**src/rtl/sar_pkg.sv**
```systemverilog
// Shared types and default sizing for the successive-approximation searcher.
package sar_pkg;

  typedef enum logic [1:0] {
    IDLE   = 2'd0,
    SEARCH = 2'd1,
    DONE   = 2'd2
  } sar_state_e;

  localparam int SAR_WIDTH = 8;
  localparam int SAR_CNT_W = 4;

endpackage : sar_pkg

```
**src/rtl/sar_search.sv**
```systemverilog
// Binary-searches a target held on the comparator's b input, one bit per clock.
// Optional build macro SAR_SEARCH_PROTOCOL_CHECK_EN adds a sticky err output for non-one-hot flags.
module sar_search
  import sar_pkg::*;
#(
  parameter int WIDTH = SAR_WIDTH,
  parameter int CNT_W = SAR_CNT_W
) (
  input  logic             clk,
  input  logic             rst_n,
  input  logic             start,
  output logic [WIDTH-1:0] guess,
  input  logic             gt,
  input  logic             eq,
  input  logic             lt,
  output logic             busy,
  output logic             done,
  output logic [WIDTH-1:0] result,
  output logic [CNT_W-1:0] steps
`ifdef SAR_SEARCH_PROTOCOL_CHECK_EN
  ,
  output logic             err
`endif
);

  sar_state_e       state_q, state_d;
  logic [WIDTH-1:0] acc_q, acc_d;
  logic [CNT_W-1:0] k_q;
  logic [CNT_W-1:0] steps_q;
  logic [WIDTH-1:0] result_q;
  logic [WIDTH-1:0] trial;
  logic             takeBit;
  logic             lastBit;
  logic             flagsBad;

  assign trial   = acc_q | ({{(WIDTH-1){1'b0}}, 1'b1} << k_q);
  assign lastBit = (k_q == '0);
  // A clear gt means the target is at or above the trial; no flag at all counts as lt.
  assign takeBit = !gt && (lt || !eq);
  assign acc_d   = takeBit ? trial : acc_q;

`ifdef SAR_SEARCH_PROTOCOL_CHECK_EN
  assign flagsBad = ({1'b0, gt} + {1'b0, eq} + {1'b0, lt}) != 2'd1;
`else
  assign flagsBad = 1'b0;
`endif

  always_ff @(posedge clk or negedge rst_n) begin
    if (!rst_n) state_q <= IDLE;
    else        state_q <= state_d;
  end

  always_comb begin
    state_d = state_q;
    unique case (state_q)
      IDLE:    if (start) state_d = SEARCH;
      SEARCH: begin
        if (flagsBad)          state_d = IDLE;
        else if (eq || lastBit) state_d = DONE;
      end
      DONE:    state_d = IDLE;
      default: state_d = IDLE;
    endcase
  end

  always_comb begin
    guess = '0;
    busy  = 1'b0;
    done  = 1'b0;
    unique case (state_q)
      SEARCH: begin
        guess = trial;
        busy  = 1'b1;
      end
      DONE:    done = 1'b1;
      default: ;
    endcase
  end

  always_ff @(posedge clk or negedge rst_n) begin
    if (!rst_n) begin
      acc_q    <= '0;
      k_q      <= CNT_W'(WIDTH - 1);
      steps_q  <= '0;
      result_q <= '0;
    end else begin
      if (state_q == IDLE && start) begin
        acc_q   <= '0;
        k_q     <= CNT_W'(WIDTH - 1);
        steps_q <= '0;
      end else if (state_q == SEARCH) begin
        steps_q <= steps_q + 1'b1;
        if (!flagsBad) begin
          if (eq) begin
            result_q <= trial;
          end else begin
            acc_q <= acc_d;
            if (lastBit) result_q <= acc_d;
            else         k_q      <= k_q - 1'b1;
          end
        end
      end
    end
  end

`ifdef SAR_SEARCH_PROTOCOL_CHECK_EN
  logic err_q;

  always_ff @(posedge clk or negedge rst_n) begin
    if (!rst_n)                            err_q <= 1'b0;
    else if (state_q == SEARCH && flagsBad) err_q <= 1'b1;
  end

  assign err = err_q;
`endif

  assign result = result_q;
  assign steps  = steps_q;

endmodule : sar_search
```
**config.mk**
```make
export PLATFORM = asap7
export DESIGN_NAME = sar_search
export DESIGN_NICKNAME = d
export VERILOG_FILES = /design/src/rtl/sar_pkg.sv /design/src/rtl/sar_search.sv
export SDC_FILE = /design/constraint.sdc
export NUM_CORES = 1
export LEC_CHECK = 0
export BUFFER_PORTS_ARGS = -buffer_cell BUFx2_ASAP7_75t_R
export CAP_MARGIN = 20
export CORE_ASPECT_RATIO = 1.1
export CORE_MARGIN = 1.2
export CORE_UTILIZATION = 50
export CORNER = TC
export CTS_CLUSTER_SIZE = 16
export DETAILED_ROUTE_END_ITERATION = 8
export PLACE_DENSITY = 0.76
export SYNTH_ARGS = -nofsm -noshare
export SYNTH_HDL_FRONTEND = slang
export SYNTH_SLANG_ARGS = --single-unit
```
**constraint.sdc**
```tcl
# times in ps, capacitances in fF
create_clock -name clk -period 230 [get_ports clk]
set_input_delay 46 -clock clk [delete_from_list [all_inputs] [get_ports clk]]
set_output_delay 46 -clock clk [all_outputs]
set_load 5 [all_outputs]
```
==> flow_metrics.py <==
metrics = {
    "timing": {
        "finalHoldViolCount": 0,
        "grt_setup_unrepaired": "yes",
        "fin_crit_sh": 1.29,
        "finalSetupTns_ps": -926,
        "holdWs_ps": 5.50,
        "tightest_slew_ps": 123,
        "layout_setup_ws_ps": -67.7,
        "max_freq_mhz": 3360,
        "skew_ps": 5.50,
        "finalSetupViolations": 31,
        "slew_headroom": 0.616,
        "final_max_slew_viol_count": 0,
        "fin_crit_ps": 298,
    },
    "run": {
        "drv_cap": 0,
    },
    "floorplan": {
        "die_w_microns": 8.58,
        "pin_count": 28,
        "fp.coreArea_sq_um": 39.5,
        "die_h_microns": 9.20,
        "start_util": 0.532,
        "rows": 24,
        "die_area_sq_um": 79.0,
    },
    "setup_path": {
        "critPathArrivalTime_ps": 252,
        "cp_slowest_cell": "DFFASRHQNx1",
        "worstPathCellList": "INVx1 -> OR4x1 -> AND2x2 -> NOR2x1 -> BUFx3",
        "critPathBufInv": 2,
        "crit_fanout": 6,
        "worstPathRequired_ps": 184,
        "critPathTopFamily": "flip-flops",
        "critical_path_class": "reg -> out",
        "crit_path_end_kind": "primary output",
        "crit_path_start_kind": "flop",
        "max_stage_delay_ps": 82,
    },
    "grt": {
        "grt-ovfl-total": 0,
        "track_usage": 0.0719,
        "grt_pass1_wl_microns": 744,
        "first_global_vias": 1599,
        "grt_max_degree": 27,
    },
    "logic_synthesis": {
        "ys_ff_latch": 26,
        "syn_inst": 138,
        "synth.yosys.seq_area_share": 0.468,
        "yosysWarningCount": 1,
        "syn_area_sq_um": 21.0,
        "syn_area_per_cell_sq_um": 0.152,
        "ys_types": 27,
    },
    "place": {
        "gp_congestion": 0.506,
        "dp_hpwl_microns": 313,
        "dp_slack_ps": -14.2,
        "port_buffers": 26,
    },
    "power": {
        "ir_drop_mv": 4.53,
        "power_mw": 0.599,
        "powerDensity_nw_per_um2": 19800,
        "p_leak_nw": 26.0,
    },
    "status": {
        "status": "complete, but fails checks",
        "violations": "negative setup slack",
    },
    "clock_network": {
        "h-tree-depth": 1,
        "cts_root_buffer": "BUFx2",
        "numCtsBuffers": 3,
        "clk_latency_ps": 50,
        "cts_sinks": 26,
        "clkSlewWorstSetupHoldPaths_ps": 43,
        "cts_max_path_buffers": 2,
        "cts_tree": "built",
        "cts.hold.buffers_added": 0,
    },
    "finish": {
        "diodes": 0,
        "drive_gt1_frac": 0.491,
        "layout.nets": 236,
        "final_util": 0.765,
        "syn_to_final_growth_pct": 43.9,
        "fill_cells": 183,
    },
    "detailed_routing": {
        "drt_iter0_markers": 13,
        "first_pass_iters": 2,
        "finalWirelength_microns": 463,
        "viasPerCell": 5.89,
        "vias": 1627,
        "routedWlPerCell_microns": 1.68,
        "ant_nets": 0,
        "drc_errors": 0,
    },
    "min_path": {
        "min_path_type": "in -> async",
    },
}
layer usage:
| metal | wire length, microns | part of all wire | track usage |
|---|---|---|---|
| M6 | 0 | 0 | 0 |
| M4 | 42 | 0.091 | 0.0213 |
| M7 | 0 | 0 | 0 |
| M2 | 159 | 0.34 | 0.145 |
| M3 | 252 | 0.54 | 0.162 |
| M5 | 8 | 0.017 | 0.0164 |
layout by cell type (no fill, tap or decap), drive strengths merged:
cell type / netlist / routed
BUF: 5 / 70
DFFASRHQN: 26 / 26
TIEHI: 1 / 26
INV: 22 / 22
NOR2: 19 / 19
AO21: 9 / 9
AOI21: 8 / 8
AOI211: 7 / 7
OA21: 6 / 6
OR4: 4 / 4
OA31: 4 / 4
OR2: 4 / 4
AND2: 4 / 4
OA211: 3 / 3
NAND2: 3 / 3
AND3: 3 / 3
XNOR2: 3 / 3
OR5: 2 / 2
AND4: 1 / 1
AOI22: 1 / 1
OAI21: 1 / 1
OR3: 1 / 1
OAI22: 1 / 1
flip-flops by register name (all words and copies together) (netlist names):
signal and flops:
result 8, steps 4, state_q 2, acc_q 8, k_q 4
worst paths after layout:
check | start | slack, ps | endpoint | cells after the start
max in group asynchronous | rst_n | 161 | k_q[2] | 1
min in group clk | start | 21 | steps[1] | 3
max reg2reg | state_q[1] | -37 | result[4] | 7
min reg2reg | result[0] | 55 | result[0] | 1
min | rst_n | 5 | result[5] | 1
max | k_q[0] | -68 | guess[6] | 5
power by group:
group | switching, mW | internal, mW | total, mW
clock | 0.0376 | 0.0137 | 0.0514
combinational | 0.187 | 0.189 | 0.376
sequential | 0.0321 | 0.140 | 0.172
stage by stage:
stage                     instances  area (sq um)
after CTS                       271          29.4
after detailed placement        254          26.9
final                           276          30.3
after global routing            276          30.3
after global placement          254          26.9
after floorplan                 163          22.3
synth_stat cells:
library cell	instances	area, sq um
BUFx2	2	0.146
AND3x1	3	0.262
DFFASRHQNx1	26	9.86
AOI211x1	7	1.22
OR2x2	4	0.350
OA211x2	3	0.350
INVx1	22	0.962
OR5x1	2	0.233
OAI22x1	1	0.146
OA31x2	4	0.875
TIEHIx1	1	0.0437
BUFx6f	2	0.292
AND2x2	4	0.350
OR4x1	4	0.408
OA21x2	6	0.612
XNOR2x2	2	0.321
AO21x2	4	0.408
OR3x1	1	0.0875
AOI21x1	8	0.933
AND4x2	1	0.117
NAND2x1	3	0.262
XNOR2x1	1	0.175
AO21x1	5	0.437
NOR2x1	19	1.66
OAI21x1	1	0.117
BUFx12f	1	0.262
AOI22x1	1	0.146
what timing repair did:
item,4_1_cts,5_1_grt
resized for setup,34,12
cloned,1,1
pin swaps,9,7
setup endpoints to repair,30,34
setup buffers,13,5
worst register-to-register path, stage delays in order, from the launching register on:
cell and delay [ps]:
DFFASRHQNx1 80, BUFx3 32, BUFx6f 19, BUFx6f 16, OA211x2 46, BUFx6f 28
NOR2x1 14, AO21x2 17
kinds of logic (layout without fill, tap and decap cells):
group | after synthesis | count (layout) | synth area share
AOI/OAI and AO/OA | 40 | 40 | 0.249
xor gates and xnor gates | 3 | 3 | 0.0236
buffers and inverters | 27 | 92 | 0.0790
DFF | 26 | 26 | 0.468
other | 1 | 26 | 0.00208
and+or+nand+nor | 41 | 41 | 0.177
cell type report:
class                           instances  area (sq um)  share of cell area
Clock buffer                            3         0.219             0.00723
Inverter                               22          1.11              0.0366
Multi-Input combinational cell         84          10.1               0.334
Sequential cell                        26          9.86               0.326
Tap cell                               48          1.40              0.0462
Tie cell                               26          1.14              0.0376
Timing Repair Buffer                   67          6.43               0.212
No activity file was read; power rests on OpenSTA's default activity.
